This design was run with modified .lib files in place of the original ASAP7 PDK's. Gate delays, capacitances and power were changed (see the excerpt below), so these are not the results of the original ASAP7. The PDK's .lef, .gds and wire RC files are unchanged.

## config.mk

```make
export PLATFORM = asap7
export DESIGN_NAME = button_input_debouncer
export DESIGN_NICKNAME = d
export VERILOG_FILES = /design/src/rtl/button_pkg.sv /design/src/rtl/input_synchronizer.sv /design/src/rtl/button_input_debouncer.sv
export SDC_FILE = /design/constraint.sdc
export NUM_CORES = 1
export LEC_CHECK = 0
export BC_NLDM_LIB_FILES = /design/modified/asap7sc7p5t_AO_RVT_FF_nldm_211120.lib /design/modified/asap7sc7p5t_INVBUF_RVT_FF_nldm_220122.lib /design/modified/asap7sc7p5t_OA_RVT_FF_nldm_211120.lib /design/modified/asap7sc7p5t_SIMPLE_RVT_FF_nldm_211120.lib /design/modified/asap7sc7p5t_SEQ_RVT_FF_nldm_220123.lib
export CORE_UTILIZATION = 40
export CORNER = BC
export CTS_CLUSTER_SIZE = 24
export DETAILED_ROUTE_END_ITERATION = 10
export DONT_BUFFER_PORTS = 1
export SLEW_MARGIN = 10
export SYNTH_ARGS = -nofsm -noshare
export SYNTH_HDL_FRONTEND = slang
export SYNTH_SLANG_ARGS = --single-unit
```

## constraint.sdc

```tcl
# times in ps, capacitances in fF
create_clock -name clk_48MHz -period 533 [get_ports clk_48MHz]
set_input_delay 0 -clock clk_48MHz [delete_from_list [all_inputs] [get_ports clk_48MHz]]
set_output_delay 0 -clock clk_48MHz [all_outputs]
set_load 5 [all_outputs]
```

## src/rtl/button_pkg.sv

```systemverilog
// Shared state encoding and 48 MHz default timing for the push-button input path.
package button_pkg;

  typedef enum logic [2:0] {
    S_RELEASED,
    S_PRESS_DB,
    S_PRESSED,
    S_LONG,
    S_RELEASE_DB
  } button_state_t;

  localparam int DEFAULT_SYNC_STAGES       = 2;
  localparam int DEFAULT_DEBOUNCE_CYCLES   = 480_000;
  localparam int DEFAULT_LONG_PRESS_CYCLES = 48_000_000;
  localparam int DEFAULT_ACTIVE_LOW        = 1;

endpackage

```

## src/rtl/input_synchronizer.sv

```systemverilog
// Multi-flop synchroniser bringing an asynchronous pin into the clk_48MHz domain.
module input_synchronizer #(
  parameter int   STAGES      = 2,
  parameter logic RESET_VALUE = 1'b0
) (
  input  logic clk_48MHz,
  input  logic rst_n,
  input  logic din,
  output logic dout
);

  logic [STAGES-1:0] sync_q;

  // Reset loads the idle pin level so no phantom edge appears after reset.
  always_ff @(posedge clk_48MHz or negedge rst_n) begin
    if (!rst_n) begin
      sync_q <= {STAGES{RESET_VALUE}};
    end else begin
      sync_q <= {sync_q[STAGES-2:0], din};
    end
  end

  assign dout = sync_q[STAGES-1];

endmodule

```

## src/rtl/button_input_debouncer.sv

```systemverilog
// Push-button conditioner: synchronise, debounce, and emit press/release/click/long-press pulses.
module button_input_debouncer
  import button_pkg::*;
#(
  parameter int SYNC_STAGES       = DEFAULT_SYNC_STAGES,
  parameter int DEBOUNCE_CYCLES   = DEFAULT_DEBOUNCE_CYCLES,
  parameter int LONG_PRESS_CYCLES = DEFAULT_LONG_PRESS_CYCLES,
  parameter int ACTIVE_LOW        = DEFAULT_ACTIVE_LOW
) (
  input  logic clk_48MHz,
  input  logic rst_n,
  input  logic iKEY,
  output logic oPressed,
  output logic oPressPulse,
  output logic oReleasePulse,
  output logic oShortClick,
  output logic oLongPress
);

  localparam logic PIN_IDLE = (ACTIVE_LOW != 0) ? 1'b1 : 1'b0;
  localparam int   DB_W     = $clog2(DEBOUNCE_CYCLES);
  localparam int   HOLD_W   = $clog2(LONG_PRESS_CYCLES);
  localparam logic [DB_W-1:0]   DB_LAST   = DB_W'(DEBOUNCE_CYCLES - 1);
  localparam logic [HOLD_W-1:0] HOLD_LAST = HOLD_W'(LONG_PRESS_CYCLES - 1);

  logic          sync_out;
  logic          act;
  button_state_t state;
  logic [DB_W-1:0]   db_cnt;
  logic [HOLD_W-1:0] hold_cnt;
  logic          long_seen;

  input_synchronizer #(
    .STAGES      (SYNC_STAGES),
    .RESET_VALUE (PIN_IDLE)
  ) u_sync (
    .clk_48MHz (clk_48MHz),
    .rst_n     (rst_n),
    .din       (iKEY),
    .dout      (sync_out)
  );

  assign act = (ACTIVE_LOW != 0) ? ~sync_out : sync_out;

  // A release seen on the hold terminal cycle takes priority over long-press.
  always_ff @(posedge clk_48MHz or negedge rst_n) begin
    if (!rst_n) begin
      state         <= S_RELEASED;
      db_cnt        <= '0;
      hold_cnt      <= '0;
      long_seen     <= 1'b0;
      oPressed      <= 1'b0;
      oPressPulse   <= 1'b0;
      oReleasePulse <= 1'b0;
      oShortClick   <= 1'b0;
      oLongPress    <= 1'b0;
    end else begin
      oPressPulse   <= 1'b0;
      oReleasePulse <= 1'b0;
      oShortClick   <= 1'b0;
      oLongPress    <= 1'b0;
      case (state)
        S_RELEASED: begin
          if (act) begin
            state  <= S_PRESS_DB;
            db_cnt <= '0;
          end
        end
        S_PRESS_DB: begin
          if (!act) begin
            state <= S_RELEASED;
          end else if (db_cnt == DB_LAST) begin
            state       <= S_PRESSED;
            oPressed    <= 1'b1;
            oPressPulse <= 1'b1;
            hold_cnt    <= '0;
            long_seen   <= 1'b0;
          end else begin
            db_cnt <= db_cnt + 1'b1;
          end
        end
        S_PRESSED: begin
          if (!act) begin
            state  <= S_RELEASE_DB;
            db_cnt <= '0;
          end else if (hold_cnt == HOLD_LAST) begin
            state      <= S_LONG;
            oLongPress <= 1'b1;
            long_seen  <= 1'b1;
          end else begin
            hold_cnt <= hold_cnt + 1'b1;
          end
        end
        S_LONG: begin
          if (!act) begin
            state  <= S_RELEASE_DB;
            db_cnt <= '0;
          end
        end
        S_RELEASE_DB: begin
          if (act) begin
            state <= long_seen ? S_LONG : S_PRESSED;
          end else if (db_cnt == DB_LAST) begin
            state         <= S_RELEASED;
            oPressed      <= 1'b0;
            oReleasePulse <= 1'b1;
            oShortClick   <= ~long_seen;
          end else begin
            db_cnt <= db_cnt + 1'b1;
          end
        end
        default: state <= S_RELEASED;
      endcase
    end
  end

endmodule

```

## asap7_excerpts/config.mk

```make
# From asap7/config.mk (excerpt)
# A value set with ?= is a default, which the design's own settings replace.
export DONT_USE_CELLS          = *x1p*_ASAP7* *xp*_ASAP7*
export DONT_USE_CELLS          += SDF* ICG*
export IO_PLACER_H             ?= M4
export IO_PLACER_V             ?= M5
export PLACE_DENSITY ?= 0.60
export MIN_ROUTING_LAYER       ?= M2
export MIN_CLK_ROUTING_LAYER   ?= M4
export MAX_ROUTING_LAYER       ?= M7
```

## asap7_excerpts/tech.lef

```lef
# From asap7/lef/asap7_tech_1x_201209.lef (excerpt)
LAYER M1
  TYPE ROUTING ;
  DIRECTION VERTICAL ;
  PITCH 0.036 ;
  WIDTH 0.018 ;
END M1
LAYER M2
  TYPE ROUTING ;
  DIRECTION HORIZONTAL ;
  WIDTH 0.018 ;
  PITCH 0.045 0.036 ;
END M2
LAYER M3
  TYPE ROUTING ;
  DIRECTION VERTICAL ;
  PITCH 0.036 ;
  WIDTH 0.018 ;
END M3
LAYER M4
  TYPE ROUTING ;
  DIRECTION HORIZONTAL ;
  PITCH 0.048 ;
  WIDTH 0.024 ;
END M4
LAYER M5
  TYPE ROUTING ;
  DIRECTION VERTICAL ;
  PITCH 0.048 ;
  WIDTH 0.024 ;
END M5
LAYER M6
  TYPE ROUTING ;
  DIRECTION HORIZONTAL ;
  PITCH 0.064 ;
  WIDTH 0.032 ;
END M6
LAYER M7
  TYPE ROUTING ;
  DIRECTION VERTICAL ;
  PITCH 0.064 ;
  WIDTH 0.032 ;
  TYPE ROUTING ;
  DIRECTION VERTICAL ;
END M7
# From asap7/lef/asap7sc7p5t_28_R_1x_220121a.lef (excerpt)
SITE asap7sc7p5t
  CLASS CORE ;
  SIZE 0.054 BY 0.270 ;
END asap7sc7p5t
```

## asap7_excerpts/setRC.tcl

```tcl
# From asap7/setRC.tcl (excerpt)
# kohm/um and fF/um, for estimates until the routed wires are extracted.
set_layer_rc -layer M2 -resistance 4.62311E-02 -capacitance 1.84542E-01
set_layer_rc -layer M3 -resistance 3.63251E-02 -capacitance 1.53955E-01
set_layer_rc -layer M4 -resistance 2.03083E-02 -capacitance 1.89434E-01
set_layer_rc -layer M5 -resistance 1.93005E-02 -capacitance 1.71593E-01
set_layer_rc -layer M6 -resistance 1.18619E-02 -capacitance 1.76146E-01
set_layer_rc -layer M7 -resistance 1.25311E-02 -capacitance 1.47030E-01
set_wire_rc -signal -resistance 3.23151E-02 -capacitance 1.73323E-01
set_wire_rc -clock -resistance 5.13971E-02 -capacitance 1.44549E-01
```

## asap7_excerpts/modified/cells.lib

```liberty
/* modified .lib (not the original values) */
/* Excerpt of the modified library that the flow read. Cells: for some kinds of gate, the type with
   the most total area after synthesis of the first run. It also covers part of the worst setup path
   after synthesis of the first run. Some of that path's arcs have their delay table, with only the
   index points near the path's slews and loads. The other tables are samples, cut to their first
   index points. Units and nominal conditions, the same in each file, are given once. Everything
   else is left out. */
/* /design/modified/asap7sc7p5t_AO_RVT_FF_nldm_211120.lib (modified) */
library (asap7sc7p5t_AO_RVT_FF_nldm_211120) {
  delay_model : table_lookup;
  capacitive_load_unit (1,ff);
  leakage_power_unit : "1pW";
  time_unit : "1ps";
  voltage_unit : "1V";
  input_threshold_pct_fall : 50;
  input_threshold_pct_rise : 50;
  nom_voltage : 0.77;
  output_threshold_pct_fall : 50;
  output_threshold_pct_rise : 50;
  slew_lower_threshold_pct_fall : 10;
  slew_lower_threshold_pct_rise : 10;
  slew_upper_threshold_pct_fall : 90;
  slew_upper_threshold_pct_rise : 90;
  lu_table_template (delay_template_7x7_x1) {
    variable_1 : input_net_transition;
    variable_2 : total_output_net_capacitance;
  }
  cell (AO21x1_ASAP7_75t_R) {
    area : 0.08748;
    leakage_power () {
      value : 124.663;
    }
    pin (Y) {
      direction : output;
      function : "(A1 * A2) + (B)";
      timing () {
        related_pin : "A2";
        timing_sense : positive_unate;
        timing_type : combinational;
        cell_rise (delay_template_7x7_x1) {
          index_1 ("10, 20, 40");
          index_2 ("0.72, 1.44");
          values ( \
            "23.965, 27.9101", \
            "27.7413, 31.783", \
            "32.4383, 36.4568" \
          );
        }
      }
    }
    pin (A1) {
      direction : input;
      capacitance : 0.843211;
      rise_capacitance : 0.843211;
      fall_capacitance : 0.831772;
    }
    pin (A2) {
      direction : input;
      capacitance : 0.862475;
      rise_capacitance : 0.862475;
      fall_capacitance : 0.862241;
    }
    pin (B) {
      direction : input;
      capacitance : 0.86287;
      rise_capacitance : 0.852472;
      fall_capacitance : 0.86287;
    }
  }
}
/* /design/modified/asap7sc7p5t_INVBUF_RVT_FF_nldm_220122.lib (modified) */
library (asap7sc7p5t_INVBUF_RVT_FF_nldm_211120) {
  lu_table_template (delay_template_7x7_x1) {
    variable_1 : input_net_transition;
    variable_2 : total_output_net_capacitance;
  }
  power_lut_template (power_template_7x7_x1) {
    variable_1 : input_transition_time;
    variable_2 : total_output_net_capacitance;
  }
  cell (BUFx2_ASAP7_75t_R) {
    area : 0.0729;
    leakage_power () {
      value : 142.645;
    }
    pin (Y) {
      direction : output;
      function : "A";
      timing () {
        related_pin : "A";
        timing_sense : positive_unate;
        timing_type : combinational;
        cell_rise (delay_template_7x7_x1) {
          index_1 ("5, 10");
          index_2 ("1.44, 2.88, 5.76");
          values ( \
            "12.3197, 14.54, 18.477", \
            "13.8, 16.0146, 19.9541" \
          );
        }
      }
    }
    pin (A) {
      direction : input;
      capacitance : 0.83094;
      rise_capacitance : 0.83094;
      fall_capacitance : 0.830457;
    }
  }
  cell (INVx1_ASAP7_75t_R) {
    area : 0.04374;
    leakage_power () {
      value : 74.0388;
    }
    pin (Y) {
      direction : output;
      function : "!A";
      timing () {
        related_pin : "A";
        timing_sense : negative_unate;
        timing_type : combinational;
        cell_rise (delay_template_7x7_x1) {
          index_1 ("5, 10, 20");
          index_2 ("0.72, 1.44, 2.88");
          values ( \
            "4.68473, 6.46604, 9.95413", \
            "6.01789, 7.98289, 11.4553", \
            "7.90457, 10.5147, 14.6276" \
          );
        }
      }
      internal_power () {
        related_pin : "A";
        rise_power (power_template_7x7_x1) {
          index_1 ("5, 10, 20");
          index_2 ("0.72, 1.44, 2.88");
          values ( \
            "0.173287, 0.178469, 0.182722", \
            "0.166845, 0.169964, 0.173121", \
            "0.169095, 0.170314, 0.171331" \
          );
        }
      }
    }
    pin (A) {
      direction : input;
      capacitance : 0.717902;
      rise_capacitance : 0.717862;
      fall_capacitance : 0.717902;
    }
  }
}
/* /design/modified/asap7sc7p5t_OA_RVT_FF_nldm_211120.lib (modified) */
library (asap7sc7p5t_OA_RVT_FF_nldm_211120) {
  lu_table_template (delay_template_7x7_x1) {
    variable_1 : input_net_transition;
    variable_2 : total_output_net_capacitance;
  }
  cell (OAI21x1_ASAP7_75t_R) {
    area : 0.11664;
    leakage_power () {
      value : 119.047;
    }
    pin (Y) {
      direction : output;
      function : "(!A1 * !A2) + (!B)";
      timing () {
        related_pin : "A1";
        timing_sense : negative_unate;
        timing_type : combinational;
        cell_rise (delay_template_7x7_x1) {
          index_1 ("5, 10");
          index_2 ("0.72, 1.44, 2.88");
          values ( \
            "8.38651, 10.494, 14.5717", \
            "10.0425, 12.1169, 16.2071" \
          );
        }
      }
    }
    pin (A1) {
      direction : input;
      capacitance : 1.83403;
      rise_capacitance : 1.83403;
      fall_capacitance : 1.81288;
    }
    pin (A2) {
      direction : input;
      capacitance : 1.5968;
      rise_capacitance : 1.59486;
      fall_capacitance : 1.5968;
    }
    pin (B) {
      direction : input;
      capacitance : 2.04076;
      rise_capacitance : 2.03984;
      fall_capacitance : 2.04076;
    }
  }
}
/* /design/modified/asap7sc7p5t_SIMPLE_RVT_FF_nldm_211120.lib (modified) */
library (asap7sc7p5t_SIMPLE_RVT_FF_nldm_250407) {
  lu_table_template (delay_template_7x7) {
    variable_1 : input_net_transition;
    variable_2 : total_output_net_capacitance;
  }
  power_lut_template (power_template_7x7) {
    variable_1 : input_transition_time;
    variable_2 : total_output_net_capacitance;
  }
  cell (AND2x2_ASAP7_75t_R) {
    area : 0.08748;
    cell_leakage_power : 113.323;
    leakage_power () {
      value : 113.323;
    }
    pin (Y) {
      direction : output;
      function : "(A * B)";
      internal_power () {
        related_pin : "B";
        rise_power (power_template_7x7) {
          index_1 ("5, 10, 20");
          index_2 ("1.44, 2.88, 5.76");
          values ( \
            "0.583249, 0.602726, 0.621472", \
            "0.574429, 0.591454, 0.612097", \
            "0.563331, 0.573861, 0.595973" \
          );
        }
      }
    }
    pin (A) {
      direction : input;
      capacitance : 0.650356;
      rise_capacitance : 0.650356;
      fall_capacitance : 0.637371;
    }
    pin (B) {
      direction : input;
      capacitance : 0.663563;
      rise_capacitance : 0.66256;
      fall_capacitance : 0.663563;
    }
  }
  cell (AND3x1_ASAP7_75t_R) {
    area : 0.08748;
    pin (Y) {
      direction : output;
      function : "(A * B * C)";
      timing () {
        related_pin : "B";
        timing_sense : positive_unate;
        timing_type : combinational;
        cell_rise (delay_template_7x7) {
          index_1 ("40, 80");
          index_2 ("2.88, 5.76");
          values ( \
            "46.3553, 59.1849", \
            "52.7095, 65.5577" \
          );
        }
      }
    }
    pin (A) {
      direction : input;
      capacitance : 0.75132;
      rise_capacitance : 0.750285;
      fall_capacitance : 0.75132;
    }
    pin (B) {
      direction : input;
      capacitance : 0.704314;
      rise_capacitance : 0.704314;
      fall_capacitance : 0.691467;
    }
    pin (C) {
      direction : input;
      capacitance : 0.74223;
      rise_capacitance : 0.74223;
      fall_capacitance : 0.7285;
    }
  }
  cell (NAND2x1_ASAP7_75t_R) {
    area : 0.08748;
    cell_leakage_power : 156.269;
    leakage_power () {
      value : 156.269;
    }
    pin (Y) {
      direction : output;
      function : "(!A) + (!B)";
      timing () {
        related_pin : "A";
        timing_sense : negative_unate;
        timing_type : combinational;
        cell_rise (delay_template_7x7) {
          index_1 ("5, 10");
          index_2 ("0.72, 1.44");
          values ( \
            "11.8651, 14.9285", \
            "14.3728, 17.4545" \
          );
        }
      }
    }
    pin (A) {
      direction : input;
      capacitance : 1.39188;
      rise_capacitance : 1.39188;
      fall_capacitance : 1.34845;
    }
    pin (B) {
      direction : input;
      capacitance : 1.39391;
      rise_capacitance : 1.39183;
      fall_capacitance : 1.39391;
    }
  }
  cell (NOR2x1_ASAP7_75t_R) {
    area : 0.08748;
    cell_leakage_power : 61.011;
    leakage_power () {
      value : 61.011;
    }
    pin (Y) {
      direction : output;
      function : "(!A * !B)";
    }
    pin (A) {
      direction : input;
      capacitance : 1.47074;
      rise_capacitance : 1.42121;
      fall_capacitance : 1.47074;
    }
    pin (B) {
      direction : input;
      capacitance : 1.49066;
      rise_capacitance : 1.49066;
      fall_capacitance : 1.48801;
    }
  }
  cell (NOR3x2_ASAP7_75t_R) {
    area : 0.2916;
    pin (Y) {
      direction : output;
      function : "(!A * !B * !C)";
      timing () {
        related_pin : "C";
        timing_sense : negative_unate;
        timing_type : combinational;
        cell_rise (delay_template_7x7) {
          index_1 ("20, 40, 80");
          index_2 ("2.88, 5.76, 11.52");
          values ( \
            "21.4082, 27.7393, 39.6355", \
            "24.8472, 31.8706, 44.7302", \
            "28.9831, 37.4118, 52.0174" \
          );
        }
      }
    }
    pin (A) {
      direction : input;
      capacitance : 3.91563;
      rise_capacitance : 3.91563;
      fall_capacitance : 3.90143;
    }
    pin (B) {
      direction : input;
      capacitance : 3.82784;
      rise_capacitance : 3.69399;
      fall_capacitance : 3.82784;
    }
    pin (C) {
      direction : input;
      capacitance : 3.55304;
      rise_capacitance : 3.40864;
      fall_capacitance : 3.55304;
    }
  }
  cell (OR4x1_ASAP7_75t_R) {
    area : 0.10206;
    cell_leakage_power : 176.188;
    leakage_power () {
      value : 176.188;
    }
    pin (Y) {
      direction : output;
      function : "(A) + (B) + (C) + (D)";
    }
    pin (A) {
      direction : input;
      capacitance : 0.630653;
      rise_capacitance : 0.630653;
      fall_capacitance : 0.629165;
    }
    pin (B) {
      direction : input;
      capacitance : 0.589099;
      rise_capacitance : 0.578058;
      fall_capacitance : 0.589099;
    }
    pin (C) {
      direction : input;
      capacitance : 0.587841;
      rise_capacitance : 0.575679;
      fall_capacitance : 0.587841;
    }
    pin (D) {
      direction : input;
      capacitance : 0.605225;
      rise_capacitance : 0.592003;
      fall_capacitance : 0.605225;
    }
  }
  cell (OR4x2_ASAP7_75t_R) {
    area : 0.11664;
    pin (Y) {
      direction : output;
      function : "(A) + (B) + (C) + (D)";
      timing () {
        related_pin : "D";
        timing_sense : positive_unate;
        timing_type : combinational;
        cell_fall (delay_template_7x7) {
          index_1 ("20, 40");
          index_2 ("2.88, 5.76");
          values ( \
            "52.7588, 60.2052", \
            "56.4978, 63.9514" \
          );
        }
      }
    }
    pin (A) {
      direction : input;
      capacitance : 0.630675;
      rise_capacitance : 0.630675;
      fall_capacitance : 0.629573;
    }
    pin (B) {
      direction : input;
      capacitance : 0.589411;
      rise_capacitance : 0.578182;
      fall_capacitance : 0.589411;
    }
    pin (C) {
      direction : input;
      capacitance : 0.587216;
      rise_capacitance : 0.575508;
      fall_capacitance : 0.587216;
    }
    pin (D) {
      direction : input;
      capacitance : 0.604526;
      rise_capacitance : 0.591372;
      fall_capacitance : 0.604526;
    }
  }
  cell (OR5x1_ASAP7_75t_R) {
    area : 0.11664;
    pin (Y) {
      direction : output;
      function : "(A) + (B) + (C) + (D) + (E)";
      timing () {
        related_pin : "E";
        timing_sense : positive_unate;
        timing_type : combinational;
        cell_fall (delay_template_7x7) {
          index_1 ("10, 20, 40");
          index_2 ("2.88, 5.76, 11.52");
          values ( \
            "57.7565, 69.8187, 90.7389", \
            "59.8151, 71.8592, 92.7802", \
            "63.22, 75.309, 96.2412" \
          );
        }
      }
    }
    pin (A) {
      direction : input;
      capacitance : 0.544646;
      rise_capacitance : 0.544646;
      fall_capacitance : 0.542819;
    }
    pin (B) {
      direction : input;
      capacitance : 0.501579;
      rise_capacitance : 0.490641;
      fall_capacitance : 0.501579;
    }
    pin (C) {
      direction : input;
      capacitance : 0.499655;
      rise_capacitance : 0.488186;
      fall_capacitance : 0.499655;
    }
    pin (D) {
      direction : input;
      capacitance : 0.500045;
      rise_capacitance : 0.487685;
      fall_capacitance : 0.500045;
    }
    pin (E) {
      direction : input;
      capacitance : 0.539183;
      rise_capacitance : 0.526036;
      fall_capacitance : 0.539183;
    }
  }
  cell (TIEHIx1_ASAP7_75t_R) {
    area : 0.04374;
    cell_leakage_power : 1.85942;
    leakage_power () {
      value : 1.85942;
    }
    pin (H) {
      direction : output;
      function : "1";
    }
  }
  cell (XNOR2x2_ASAP7_75t_R) {
    area : 0.16038;
    cell_leakage_power : 314.905;
    leakage_power () {
      value : 314.905;
    }
    pin (Y) {
      direction : output;
      function : "(A * B) + (!A * !B)";
      timing () {
        related_pin : "A";
        timing_sense : non_unate;
        timing_type : combinational;
        cell_rise (delay_template_7x7) {
          index_1 ("5, 10");
          index_2 ("1.44, 2.88, 5.76");
          values ( \
            "19.2838, 21.3925, 25.1784", \
            "20.3584, 22.4721, 26.2541" \
          );
        }
      }
    }
    pin (A) {
      direction : input;
      capacitance : 1.47185;
      rise_capacitance : 1.46313;
      fall_capacitance : 1.47185;
    }
    pin (B) {
      direction : input;
      capacitance : 1.3795;
      rise_capacitance : 1.3795;
      fall_capacitance : 1.24878;
    }
  }
}
/* /design/modified/asap7sc7p5t_SEQ_RVT_FF_nldm_220123.lib (modified) */
library (asap7sc7p5t_SEQ_RVT_FF_nldm_220123) {
  lu_table_template (delay_template_7x7) {
    variable_1 : input_net_transition;
    variable_2 : total_output_net_capacitance;
  }
  power_lut_template (passive_power_template_7x1) {
    variable_1 : input_transition_time;
  }
  cell (DFFASRHQNx1_ASAP7_75t_R) {
    area : 0.37908;
    leakage_power () {
      value : 362.275;
    }
    pin (QN) {
      direction : output;
      function : "IQN";
      timing () {
        related_pin : "CLK";
        timing_sense : non_unate;
        timing_type : rising_edge;
        cell_fall (delay_template_7x7) {
          index_1 ("5, 10");
          index_2 ("2.88, 5.76");
          values ( \
            "64.0565, 77.2542", \
            "66.1635, 79.3571" \
          );
        }
      }
    }
    pin (CLK) {
      direction : input;
      capacitance : 0.724539;
      rise_capacitance : 0.724539;
      fall_capacitance : 0.72426;
      internal_power () {
        when : "(!D * !RESETN * !SETN * !QN)";
        rise_power (passive_power_template_7x1) {
          index_1 ("5, 10, 20");
          values ( \
            "0.384675, 0.379109, 0.373718" \
          );
        }
      }
    }
    pin (D) {
      direction : input;
      capacitance : 0.897738;
      rise_capacitance : 0.897738;
      fall_capacitance : 0.893536;
    }
    pin (RESETN) {
      direction : input;
      capacitance : 1.15619;
      rise_capacitance : 1.15619;
      fall_capacitance : 1.15244;
    }
    pin (SETN) {
      direction : input;
      capacitance : 1.67682;
      rise_capacitance : 1.67344;
      fall_capacitance : 1.67682;
    }
    ff (IQN,IQNN) {
      clear : "!SETN";
      clocked_on : "CLK";
      next_state : "!D";
      preset : "!RESETN";
    }
  }
}
```

Results with the modified .lib:
## Word-level counts from Yosys, hierarchy flattened

Cells that the tools add are included.

- Register bits: 56
- Latch bits: 0
- Bits in writable memories: 0
- Bits in read-only memories: 0
- Input bits: 3
- Output and inout port bits: 5
- Word-level logic and storage cells: 83
- Memories kept: 0

- Add/sub/neg operators: 2
- Multiply operators: 0
- Div/mod/pow operators: 0
- $lt $le $gt $ge: 0
- Eq/ne operators: 19
- Shift operators: 0
- Multiplexer cells: 41
- Bitwise operators: 1
- Reductions and logical operators: 10

Operators with widths:

| kind | number |
|---|---|
| $mux W26 | 4 |
| $mux W19 | 5 |
| $pmux W19 S4 | 1 |
| $pmux W26 S2 | 1 |
| $add A26 B1 Y26 const B | 1 |
| $eq A26 B26 Y1 const B | 1 |
| $reduce_and A5 Y1 | 5 |
| $mux W3 | 8 |
| $add A19 B1 Y19 const B | 1 |
| $eq A19 B19 Y1 const B | 1 |
| $mux W1 | 19 |
| $pmux W3 S5 | 1 |
| $ne A2 B2 Y1 const B | 7 |
| $eq A3 B2 Y1 const B | 2 |
| $ne A2 B1 Y1 const B | 3 |
| $ne A3 B2 Y1 const B | 2 |
| $pmux W1 S2 | 2 |
| $reduce_bool A2 Y1 | 2 |
| $reduce_bool A4 Y1 | 1 |
| $eq A3 B1 Y1 const B | 1 |
| $eq A3 B3 Y1 const B | 1 |
| $logic_not A3 Y1 | 1 |
| $ne A3 B3 Y1 const B | 1 |
| $reduce_or A2 Y1 | 1 |
| $not A1 Y1 | 1 |

## Logic depth before layout (Yosys ltp)

Gate-level depths: netlist of the first run.

- Depth after elaboration: 4
- Gate-level depth with buffers: 10
- Depth with buffers taken out: 7

## Hierarchy

From an unflattened synthesis of the first run, not the netlist that was laid out.

- Cells, all modules: 345
- Area, all modules: 47.706 µm²

Modules (own cells, without submodules):

| module | times used | cells an instance | area each (µm²) | seq. area each (µm²) |
|---|---|---|---|---|
| button_input_debouncer | 1 | 340 | 46.787 | 20.470 |
| input_synchronizer | 1 | 5 | 0.919 | 0.758 |

## Worst setup path after synthesis of the first run

OpenSTA, ideal clock, no wires.

- Path kind: reg2reg
- From: reg hold_cnt[0]
- To: reg hold_cnt[21]
- Library setup time: 21.4 ps
- Arrival: 392.2 ps
- Data required time: 511.6 ps
- Path slack: 119.4 ps
- Stages on the path, launching flop included: 8
- Path buffers: 0
- Period minus slack after synthesis: 413.6 ps
- Path through: DFFASRHQNx1 OR4x1 OR5x1 OR4x2 NOR3x2 AND3x1 AO21x1 AND3x1

- Longest elaborated chain between the ends: 4
- Elaborated cells between the ends (all ways): 7
- Classes of those cells: 1 x add/sub; 2 x eq/ne; 3 x mux; 1 x reduce/logical

RTL lines:

| item | line | source |
|---|---|---|
| start, declared | button_input_debouncer.sv:30 | `logic [HOLD_W-1:0] hold_cnt;` |
| start signal, assigned | button_input_debouncer.sv:91 | `hold_cnt <= hold_cnt + 1'b1;` |
| $add A26 B1 Y26 | button_input_debouncer.sv:91 |  |
| $mux W26 | button_input_debouncer.sv:86 | `end else if (hold_cnt == HOLD_LAST) begin` |
| $mux W26 | button_input_debouncer.sv:83 | `if (!act) begin` |
| $pmux W26 S2 | button_input_debouncer.sv:62 | `case (state)` |

Parallel ways exist; a longest one is shown, timed or not. The select of a mux whose other input is x is not followed.
A chain may end at the register's enable or synchronous reset.

## Final worst setup path of the first run

- From: reg db_cnt[0]
- To: reg hold_cnt[21]

- Longest elaborated chain between the ends: 3

RTL lines:

| item | line | source |
|---|---|---|
| start, declared | button_input_debouncer.sv:29 | `logic [DB_W-1:0] db_cnt;` |
| start signal, assigned | button_input_debouncer.sv:79 | `db_cnt <= db_cnt + 1'b1;` |
| start signal, assigned | button_input_debouncer.sv:109 | `db_cnt <= db_cnt + 1'b1;` |
| $eq A19 B19 Y1 | button_input_debouncer.sv:72 | `end else if (db_cnt == DB_LAST) begin` |
| $ne A2 B2 Y1 (no line) | - |  |
| $reduce_and A5 Y1 (no line) | - |  |

Every way passes these cells.

## Cells and area after synthesis of the first run, for the excerpt's cell types

Cells by type:

| cell type | number | area of all instances (µm²) |
|---|---|---|
| DFFASRHQNx1 | 56 | 21.228 |
| INVx1 | 53 | 2.318 |
| AND2x2 | 25 | 2.187 |
| AND3x1 | 22 | 1.925 |
| OAI21x1 | 16 | 1.866 |
| XNOR2x2 | 11 | 1.764 |
| AO21x1 | 17 | 1.487 |
| NOR2x1 | 16 | 1.400 |
| OR4x1 | 12 | 1.225 |
| OR5x1 | 8 | 0.933 |
| BUFx2 | 10 | 0.729 |
| NAND2x1 | 7 | 0.612 |
| NOR3x2 | 1 | 0.292 |
| OR4x2 | 1 | 0.117 |
| TIEHIx1 | 1 | 0.044 |
| other types (14) | 84 | 9.360 |
| all cells | 340 | 47.487 |

## Slew, load and delay along the worst setup path after synthesis of the first run

OpenSTA, ideal clock, no wires.

- Path kind: reg2reg
- Clock arrival at the launching flip-flop: 0.0 ps

Arcs:

| cell type | timing arc | edge in and out | slew at the input (ps) | fanout | load capacitance (fF) | cell delay (ps) | output arrival (ps) |
|---|---|---|---|---|---|---|---|
| DFFASRHQNx1 | CLK->QN | rise->fall | 0.0 | 4 | 4.50 | 69.4 | 69.4 |
| OR4x1 | A->Y | fall->fall | 47.3 | 2 | 2.03 | 51.9 | 121.3 |
| OR5x1 | E->Y | fall->fall | 24.5 | 4 | 3.53 | 63.3 | 184.6 |
| OR4x2 | D->Y | fall->fall | 36.9 | 3 | 5.76 | 63.4 | 248.0 |
| NOR3x2 | C->Y | fall->rise | 33.5 | 5 | 5.61 | 30.2 | 278.2 |
| AND3x1 | B->Y | rise->rise | 56.2 | 4 | 3.46 | 51.5 | 329.7 |
| AO21x1 | A2->Y | rise->rise | 40.0 | 1 | 0.74 | 32.6 | 362.2 |
| AND3x1 | C->Y | rise->rise | 15.1 | 1 | 0.90 | 29.9 | 392.2 |

- Arrival: 392.2 ps
- Data required time: 511.6 ps
- Path slack: 119.4 ps

Results with the modified .lib:
==> results.sh, run 1 <==
export IMPL_maxSlewViolCount=0
export IMPL_drtPass1Iterations=4
export IMPL_synthFlopType="DFFASRHQNx1"
export IMPL_finalWirelength_microns=817
export IMPL_hold_path_class="input port to flip-flop"
export IMPL_cts_sinks=56
export IMPL_reg2reg_from="db_cnt[0]"
export IMPL_status="complete, no violations"
export IMPL_gp_congestion=0.518
export IMPL_num_fill_cells=601
export IMPL_track_usage_pct=6.22
export IMPL_yosys_warnings=1
export IMPL_initial_utilization_pct=40.5
export IMPL_critPathTopFamily="simple AND/OR/NAND/NOR gates"
export IMPL_ctsRootBufferMaster="BUFx4"
export IMPL_synth_common_cells="56 x DFFASRHQNx1, 53 x INVx1, 25 x AND2x2, 22 x AND3x1, 17 x AO21x1"
export IMPL_reg2reg_slack_ps=63
export IMPL_finClkSkew_ps=3.85
export IMPL_tightest_slew_ps=114
export IMPL_postRouteAntennaNets=0
export IMPL_setup_viol=0
export IMPL_relSlewSlack_pct=64.5
export IMPL_fp_dieH_microns=12.9
export IMPL_synthXorXnorAreaFrac_pct=3.72
export IMPL_synth_most_common_cell="DFFASRHQNx1"
export IMPL_drive_gt1_share_pct=25.1
export IMPL_yosysUniqueCellTypes=29
export IMPL_synthSimpleGateAreaFrac_pct=28.1
export IMPL_vdd_drop_max_v=0.00210
export IMPL_ys_ff_latch=56
export IMPL_worst_setup_path_end_kind="flip-flop"
export IMPL_hold_buffers=11
export IMPL_path_buf_inv=1
export IMPL_dr_first_iter_drc_count=66
export IMPL_wl_per_cell_microns=1.68
export IMPL_worstPathRequired_ps=562
export IMPL_crit_path_start="db_cnt[0]"
export IMPL_final_nets=409
export IMPL_ioPinCount=8
export IMPL_hold_viol_final=0
export IMPL_clkSlewWorstSetupHoldPaths_ps=26
export IMPL_slowest_stage="DFFASRHQNx1"
export IMPL_syn_cell_area_sq_um=47.5
export IMPL_hold_path_depth=6
export IMPL_grt_overflow=0
export IMPL_syn_to_final_growth_pct=12.5
export IMPL_r2r_cells=8
export IMPL_fmax_ghz=2.13
export IMPL_fin_crit_ps=470
export IMPL_vias=3282
export IMPL_die_area_sq_um=166
export IMPL_cp_max_fo=10
export IMPL_seq_area_frac_synth_pct=44.7
export IMPL_drc=0
export IMPL_synthTopCellsByArea="DFFASRHQNx1 45%, INVx1 4.9%, AND2x2 4.6%"
export IMPL_synthArstFlopShare_pct=100
export IMPL_fp_row_count=40
export IMPL_power_density_nw_per_um2=5100
export IMPL_min_from="iKEY"
export IMPL_slowest_delay_ps=82
export IMPL_maxCapViolCount=0
export IMPL_path_cells="OR5x1 -> NOR3x1 -> AND5x2 -> OA211x2 -> BUFx3 -> AND3x1 -> AO21x1 -> AND3x1"
export IMPL_synth_area_leader_cell="DFFASRHQNx1"
export IMPL_cpMostUsedCell="AND3x1"
export IMPL_cp_arrival_ps=498
export IMPL_grt_max_degree=57
export IMPL_syn_inst=340
export IMPL_tns_ps=0
export IMPL_crit_type="flip-flop to flip-flop"
export IMPL_tritoncts="done"
export IMPL_clock_latency_ps=47
export IMPL_vias_per_cell=6.74
export IMPL_portBuffers=0
export IMPL_grt_pass1_wl_microns=1360
export IMPL_synth_fa_ha_area_share_pct=0
export IMPL_yosysTopAreaCellShare_pct=44.7
export IMPL_rsz0062_at_grt="no"
export IMPL_htree_levels=2
export IMPL_diodes=0
export IMPL_hold_slack_ps=2.16
export IMPL_whs_endpoint="u_sync.sync_q[0]"
export IMPL_cts_repair_timing_setup_buffer_count=0
export IMPL_die_x_microns=12.9
export IMPL_synth_compound_area_share_pct=16.6
export IMPL_cts_made_buffers=5
export IMPL_synth_comb_area_leader="simple AND/OR/NAND/NOR gates"
export IMPL_startpoint_type="flip-flop"
export IMPL_power_leakage_nw=43.3
export IMPL_core_sq_um=117
export IMPL_timing_rr_end="hold_cnt[21]"
export IMPL_synth_area_per_cell_sq_um=0.140
export IMPL_grt_pass1_vias=2868
export IMPL_cts_buffer_depth=2
export IMPL_dp_hpwl_microns=562
export IMPL_period_share_pct=88.1
[cell families after synthesis]
logic type                after synthesis
DFF                                    56
other                                   1
and+or+nand+nor                       135
buffers and inverters                  65
xor gates and xnor gates               11
AOI/OAI and AO/OA                      72
[sequential cells by signal, indices dropped and copies added, names as in the netlist]
name / flops
db_cnt: 19
hold_cnt: 26
long_seen: 1
oLongPress: 1
oPressPulse: 1
oPressed: 1
oReleasePulse: 1
oShortClick: 1
state: 3
u_sync.sync_q: 2
[worst reg2reg max path, stage by stage (launching register included)]
cell and delay, ps:
DFFASRHQNx1 82, OR5x1 81, NOR3x1 40, AND5x2 61
OA211x2 42, BUFx3 32, AND3x1 49, AO21x1 35
AND3x1 31
[worst max path at each step]
stage	endpoint	slack, ps	cells after the start
3_5_place_dp	hold_cnt[21]	75	8
3_3_place_gp	hold_cnt[21]	76	8
2_1_floorplan	hold_cnt[21]	119	7
4_1_cts	hold_cnt[21]	67	8
6_report	hold_cnt[21]	63	8
5_1_grt	hold_cnt[21]	50	8
[report_power, final]
group	leakage [nW]	switching (mW)	internal (mW)	total, mW
Combinational	31.8	0.0402	0.0220	0.0622
Sequential	10.7	0.0109	0.114	0.125
Clock	0.772	0.0643	0.0210	0.0853
Total	43.3	0.115	0.157	0.273
[metal layers]
layer / vias up / share of wire (%) / routed length (microns) / track usage, %
M7: - / 0 / 0 / 0
M6: 0 / 0 / 0 / 0
M5: 0 / 1.2 / 10 / 1.27
M4: 11 / 7.2 / 59 / 1.47
M3: 168 / 47 / 387 / 11.5
M2: 1858 / 44 / 359 / 16.4
M1: 1245 / - / - / -
[cell type report]
cell class,instances,area (sq um),share of cell area [%]
multi-input cells,218,23.0,43.1
tie cells,56,2.45,4.59
inverters,53,2.32,4.34
well taps,80,2.33,4.37
clock buffers,5,0.510,0.956
flip-flops and latches,56,21.2,39.7
clock inverters,3,0.146,0.273
repair buffers,16,1.43,2.68
[metrics by stage]
| step | std cells | instance area (sq um) | setup slack, ps | power, mW | util [%] |
|---|---|---|---|---|---|
| 2_1_floorplan | 395 | 49.9 | 119 | 0.180 | - |
| 4_1_cts | 486 | 53.3 | 67.3 | 0.274 | 45.5 |
| 3_5_place_dp | 467 | 51.7 | 74.6 | 0.184 | 44.1 |
| 5_1_grt | 487 | 53.4 | 49.9 | 0.282 | 45.6 |
| 6_report | 487 | 53.4 | 63.3 | 0.273 | 45.6 |
| 3_3_place_gp | 467 | 51.7 | 76.1 | 0.184 | 44.1 |
[cell usage in the layout, fill, tap and decap left out, drive strengths merged, types with 14 or more instances in the layout]
cell type and n:
AND3 22, INV 56, NOR2 16, AO21 17, TIEHI 56, OA21 14, OAI21 16, DFFASRHQN 56
AND2 25, BUF 21, OA211 15
Power figures use the tool's default switching activity.
==> inputs of run 2 (changes only) <==
CAP_MARGIN = 20   (was not set)
CELL_PAD_IN_SITES_DETAIL_PLACEMENT = 0   (was not set)
CELL_PAD_IN_SITES_GLOBAL_PLACEMENT = 2   (was not set)
CORE_UTILIZATION = 44   (was 40)
PLACE_DENSITY_LB_ADDON = 0.1   (was not set)
Results with the modified .lib:
==> run 2 against run 1 <==
  * Sequential power is essentially flat
  * Count of clock-buffer cells in the layout did not move
  * First-iteration DRC count increased by 41%
  * Critical path depth down 1
  * Combinational power is 2% higher
  * Final cell count decreased by 0.41%
  * Clock skew up 4.8 ps
  * Sequential cell count stayed put
  * Utilization rose by 4.9 points
  * Critical path type unchanged
  * Largest power group unchanged
==> results.sh, run 2 (synthesis results as in run 1) <==
export IMPL_startpoint_type="flip-flop"
export IMPL_grt_util_m4_pct=1.55
export IMPL_cts_buffer_depth=2
export IMPL_post_place_ws_ps=54.4
export IMPL_mostFrequentLayoutCells="56 x DFFASRHQNx1, 56 x TIEHIx1, 54 x INVx1"
export IMPL_tns_ps=0
export IMPL_relSlewSlack_pct=65.8
export IMPL_finClkSkew_ps=8.67
export IMPL_fp_row_count=38
export IMPL_largest_register_ffs=26
export IMPL_max_flop_register="hold_cnt"
export IMPL_power_leakage_nw=43.5
export IMPL_dpl_cell_area_sq_um=51.6
export IMPL_fp_dieH_microns=12.4
export IMPL_reg2reg_from="db_cnt[0]"
export IMPL_status="complete, no violations"
export IMPL_dp_hpwl_microns=618
export IMPL_hold_path_class="input port to flip-flop"
export IMPL_drtPass1Iterations=3
export IMPL_rsz0062_at_grt="no"
export IMPL_maxSlewViolCount=0
export IMPL_drc=0
export IMPL_diodes=0
export IMPL_reg_top3="hold_cnt: 26 flops, db_cnt: 19 flops, state: 3 flops"
export IMPL_hold_viol_final=0
export IMPL_fmax_ghz=2.02
export IMPL_tritoncts="done"
export IMPL_vdd_drop_max_v=0.00211
export IMPL_fin_crit_ps=496
export IMPL_maxCapViolCount=0
export IMPL_finalWirelength_microns=877
export IMPL_period_share_pct=93.0
export IMPL_clock_latency_ps=52
export IMPL_use_m2_pct=19.1
export IMPL_hold_slack_ps=7.00
export IMPL_timing_rr_end="hold_cnt[16]"
export IMPL_die_area_sq_um=153
export IMPL_utilization_pct=50.5
export IMPL_cts_sinks=56
export IMPL_num_fill_cells=598
export IMPL_track_usage_pct=7.37
export IMPL_setup_viol=0
export IMPL_vias_per_cell=6.67
export IMPL_worst_setup_path_end_kind="flip-flop"
export IMPL_grt_busiest_layer="M2"
export IMPL_cp_max_fo=19
export IMPL_initial_utilization_pct=44.9
export IMPL_grt_overflow=0
export IMPL_ctsRootBufferMaster="BUFx2"
export IMPL_place_inst=463
export IMPL_clkSlewWorstSetupHoldPaths_ps=49
export IMPL_instances_no_fill=485
export IMPL_multi_input_area_sq_um=23.0
export IMPL_tightest_slew_ps=110
export IMPL_crit_path_start="db_cnt[0]"
export IMPL_reg2reg_slack_ps=37
export IMPL_regArea_sq_um=21.2
export IMPL_r2r_cells=7
export IMPL_ioPinCount=8
export IMPL_syn_to_final_growth_pct=12.5
export IMPL_grt_max_degree=57
export IMPL_dr_first_iter_drc_count=93
export IMPL_portBuffers=0
export IMPL_die_x_microns=12.4
export IMPL_worstPathRequired_ps=563
export IMPL_drive_gt1_share_pct=25.7
export IMPL_core_sq_um=106
export IMPL_crit_type="flip-flop to flip-flop"
export IMPL_gp_congestion=0.538
export IMPL_power_density_nw_per_um2=5100
export IMPL_final_area_sq_um=53.4
export IMPL_p_total_uw=272
export IMPL_cts_made_buffers=5
export IMPL_cp_arrival_ps=526
export IMPL_vias=3233
export IMPL_wl_per_cell_microns=1.81
export IMPL_crit_end="hold_cnt[16]"
export IMPL_final_nets=411
export IMPL_grt_pass1_wl_microns=1450
export IMPL_m3_usage_pct=14.1
export IMPL_grt_pass1_vias=2935
export IMPL_postRouteAntennaNets=0
export IMPL_htree_levels=2
export IMPL_fin_ws_ps=37.4
[run 2: repair_timing]
| item | in CTS | in global routing |
|---|---|---|
| hold endpoints to repair | 57 | 4 |
| setup endpoints to repair | 0 | 0 |
| hold buffers | 13 | 1 |
| setup buffers | 0 | 0 |
[run 2: worst min-delay path by stage]
| stage | startpoint | endpoint | cells past startpoint |
|---|---|---|---|
| after floorplan | rst_n | u_sync.sync_q[0] | 0 |
| after global placement | rst_n | hold_cnt[19] | 0 |
| after detailed placement | rst_n | hold_cnt[19] | 0 |
| after CTS | rst_n | hold_cnt[18] | 6 |
| after global routing | iKEY | u_sync.sync_q[0] | 7 |
| final | iKEY | u_sync.sync_q[0] | 7 |
[run 2: where the power goes]
group          internal [mW]  switching (mW)  leakage, nW  total, mW
combinational         0.0227          0.0409         32.1     0.0637
sequential             0.115          0.0111         10.7      0.126
clock                 0.0146          0.0683        0.653     0.0829
[run 2: layout make-up]
| cell class | count | area share, % |
|---|---|---|
| clock inverter | 3 | 0.382 |
| multi-input combinational | 218 | 43.1 |
| sequential | 56 | 39.7 |
| timing repair buffer | 18 | 3.06 |
| tap | 76 | 4.15 |
| tie | 56 | 4.59 |
| inverter | 53 | 4.34 |
| clock buffer | 5 | 0.683 |
[run 2: critical path, stage by stage (launching register included)]
cell and delay (ps):
DFFASRHQNx1 88, OR5x1 81, NOR3x1 39, AND5x2 61, OA211x2 57, AND3x1 75
OR2x2 37, AND3x1 30
[run 2: routing by layer]
layer  wire length [microns]  part of all wire [%]
M7                         0                     0
M6                         0                     0
M5                        11                   1.3
M4                        39                   4.4
M3                       426                    49
M2                       400                    46
==> inputs of run 3 (changes only) <==
PLACE_DENSITY_LB_ADDON = 0.15   (was 0.1)
RECOVER_POWER = 50   (was not set)
Results with the modified .lib:
==> run 3 against run 2 <==
  * Via count is 0.12% lower
  * Routed wire length fell by 4.1%
  * Power decreased by 2.7%
  * Non-clock buffer count did not move
  * Critical path type unchanged
  * First-iteration DRC count is 24% higher
  * Utilization down 0.22 points
  * Register-to-register slack better by 33 ps
  * Critical path depth unchanged
  * Sequential share of layout area grew 0.17 points
  * Clock power fell by 7.4%
==> results.sh, run 3 (synthesis results as in run 1) <==
export IMPL_power_frac_seq_pct=47.4
export IMPL_vias=3229
export IMPL_hold_path_depth=7
export IMPL_hold_path_class="input port to flip-flop"
export IMPL_diodes=0
export IMPL_multi_input_area_sq_um=23.0
export IMPL_portBuffers=0
export IMPL_final_nets=411
export IMPL_fin_crit_ps=462
export IMPL_drc=0
export IMPL_fin_ws_ps=70.7
export IMPL_cpMostUsedCell="AND3x1"
export IMPL_fmax_ghz=2.16
export IMPL_slowest_stage="DFFASRHQNx1"
export IMPL_dp_hpwl_microns=590
export IMPL_finalWirelength_microns=841
export IMPL_die_area_sq_um=153
export IMPL_cts_sinks=56
export IMPL_gp_congestion=0.548
export IMPL_grt_overflow=0
export IMPL_initial_utilization_pct=44.9
export IMPL_reg_top3="hold_cnt: 26 flops, db_cnt: 19 flops, state: 3 flops"
export IMPL_final_area_sq_um=53.2
export IMPL_syn_to_final_growth_pct=12.0
export IMPL_m2_length_microns=376
export IMPL_sw_frac_of_total_pct=43.5
export IMPL_clkSlewWorstSetupHoldPaths_ps=44
export IMPL_fp_dieH_microns=12.4
export IMPL_dpl_cell_area_sq_um=51.6
export IMPL_timing_rr_end="hold_cnt[16]"
export IMPL_clock_latency_ps=50
export IMPL_critPathTopFamily="simple AND/OR/NAND/NOR gates"
export IMPL_vdd_drop_max_v=0.00208
export IMPL_max_flop_register="hold_cnt"
export IMPL_path_cells="OR4x1 -> OR5x1 -> OR4x2 -> NOR3x2 -> AND3x1 -> OR2x2 -> AND3x1"
export IMPL_worstPathRequired_ps=563
export IMPL_drive_gt1_share_pct=25.5
export IMPL_reg2reg_slack_ps=71
export IMPL_internal_power_uw=150
export IMPL_core_sq_um=106
export IMPL_wl_per_cell_microns=1.74
export IMPL_mostFrequentLayoutCells="56 x DFFASRHQNx1, 56 x TIEHIx1, 54 x INVx1"
export IMPL_startpoint_type="flip-flop"
export IMPL_dr_first_iter_drc_count=115
export IMPL_reg2reg_from="hold_cnt[0]"
export IMPL_maxSlewViolCount=0
export IMPL_cts_made_buffers=5
export IMPL_tns_ps=0
export IMPL_use_m2_pct=18.4
export IMPL_finClkSkew_ps=6.48
export IMPL_num_fill_cells=560
export IMPL_rsz0062_at_grt="no"
export IMPL_utilization_pct=50.2
export IMPL_cp_arrival_ps=492
export IMPL_ioPinCount=8
export IMPL_period_share_pct=86.7
export IMPL_grt_busiest_layer="M2"
export IMPL_cts_buffer_depth=2
export IMPL_whs_endpoint="u_sync.sync_q[0]"
export IMPL_grt_pass1_wl_microns=1390
export IMPL_post_place_ws_ps=83.9
export IMPL_r2r_cells=7
export IMPL_maxCapViolCount=0
export IMPL_relSlewSlack_pct=23.6
export IMPL_dr_wl_m3_microns=390
export IMPL_path_buf_inv=0
export IMPL_track_usage_pct=6.98
export IMPL_tritoncts="done"
export IMPL_power_density_nw_per_um2=4980
export IMPL_clkPwrFrac_pct=29.0
export IMPL_p_sw_uw=115
export IMPL_power_frac_comb_pct=23.6
export IMPL_ctsRootBufferMaster="BUFx2"
export IMPL_grt_util_m4_pct=1.66
export IMPL_htree_levels=2
export IMPL_setup_viol=0
export IMPL_largest_register_ffs=26
export IMPL_m3_usage_pct=13.0
export IMPL_status="complete, no violations"
export IMPL_fp_row_count=38
export IMPL_grt_max_degree=57
export IMPL_grt_pass1_vias=2871
export IMPL_route_m4_wl_microns=65
export IMPL_tightest_slew_ps=245
export IMPL_slowest_delay_ps=86
export IMPL_vias_per_cell=6.67
export IMPL_cp_max_fo=6
export IMPL_min_from="iKEY"
export IMPL_postRouteAntennaNets=0
export IMPL_hold_viol_final=0
export IMPL_die_x_microns=12.4
export IMPL_crit_type="flip-flop to flip-flop"
export IMPL_regArea_sq_um=21.2
export IMPL_drtPass1Iterations=4
export IMPL_power_leakage_nw=43.0
export IMPL_worst_setup_path_end_kind="flip-flop"
==> run 3: cell types whose count changed in the layout (fill, tap and decap cells not counted) <==
cell,previous run,this run
BUFx6f,1,0
INVx4,1,0
BUFx3,3,5
BUFx8,2,1
==> run 3: stage by stage <==
| step | hold WS, ps | std cells | power [mW] |
|---|---|---|---|
| after global routing | 8.43 | 484 | 0.275 |
| final | 11.2 | 484 | 0.265 |
| after global placement | -22.4 | 464 | 0.185 |
| after detailed placement | -22.0 | 464 | 0.185 |
| after CTS | 4.60 | 484 | 0.268 |
| after floorplan | -35.3 | 395 | 0.180 |
==> run 3: what timing repair did <==
action	CTS	global route
hold endpoints to repair	57	0
hold buffers	13	0
setup buffers	0	0
==> run 3: final cells by class <==
| type | instances | area share [%] |
|---|---|---|
| Sequential cell | 56 | 39.9 |
| Inverter | 53 | 4.36 |
| Multi-Input combinational cell | 218 | 43.2 |
| Clock buffer | 5 | 0.685 |
| Timing Repair Buffer | 18 | 2.80 |
| Tap cell | 76 | 4.17 |
| Tie cell | 56 | 4.61 |
| Clock inverter | 2 | 0.219 |
==> run 3: routing by layer <==
metal | vias up | share of wire (%)
M3 | 160 | 46
M1 | 1248 | -
M5 | 0 | 1.1
M7 | - | 0
M6 | 0 | 0
M2 | 1811 | 45
M4 | 10 | 7.7
==> run 3: how the worst max path moves through the flow <==
| stage | end | slack, ps | startpoint | cells after the start |
|---|---|---|---|---|
| after floorplan | hold_cnt[21] | 119 | hold_cnt[0] | 7 |
| after global placement | hold_cnt[25] | 89 | db_cnt[0] | 8 |
| after detailed placement | hold_cnt[25] | 84 | db_cnt[0] | 8 |
| after CTS | hold_cnt[16] | 72 | hold_cnt[0] | 7 |
| after global routing | hold_cnt[16] | 60 | hold_cnt[0] | 7 |
| final | hold_cnt[16] | 71 | hold_cnt[0] | 7 |
==> run 3: power groups by stage <==
stage               clock network, mW  registers [mW]  logic [mW]
CTS                            0.0792           0.125      0.0630
global route                   0.0832           0.126      0.0657
global placement                    0           0.129      0.0560
floorplan                           0           0.127      0.0528
finish                         0.0768           0.126      0.0627
detailed placement                  0           0.129      0.0560
==> run 3: worst min-delay path: cells and delay by family <==
family	cells	cell delay, ps
buffers and inverters	7	82
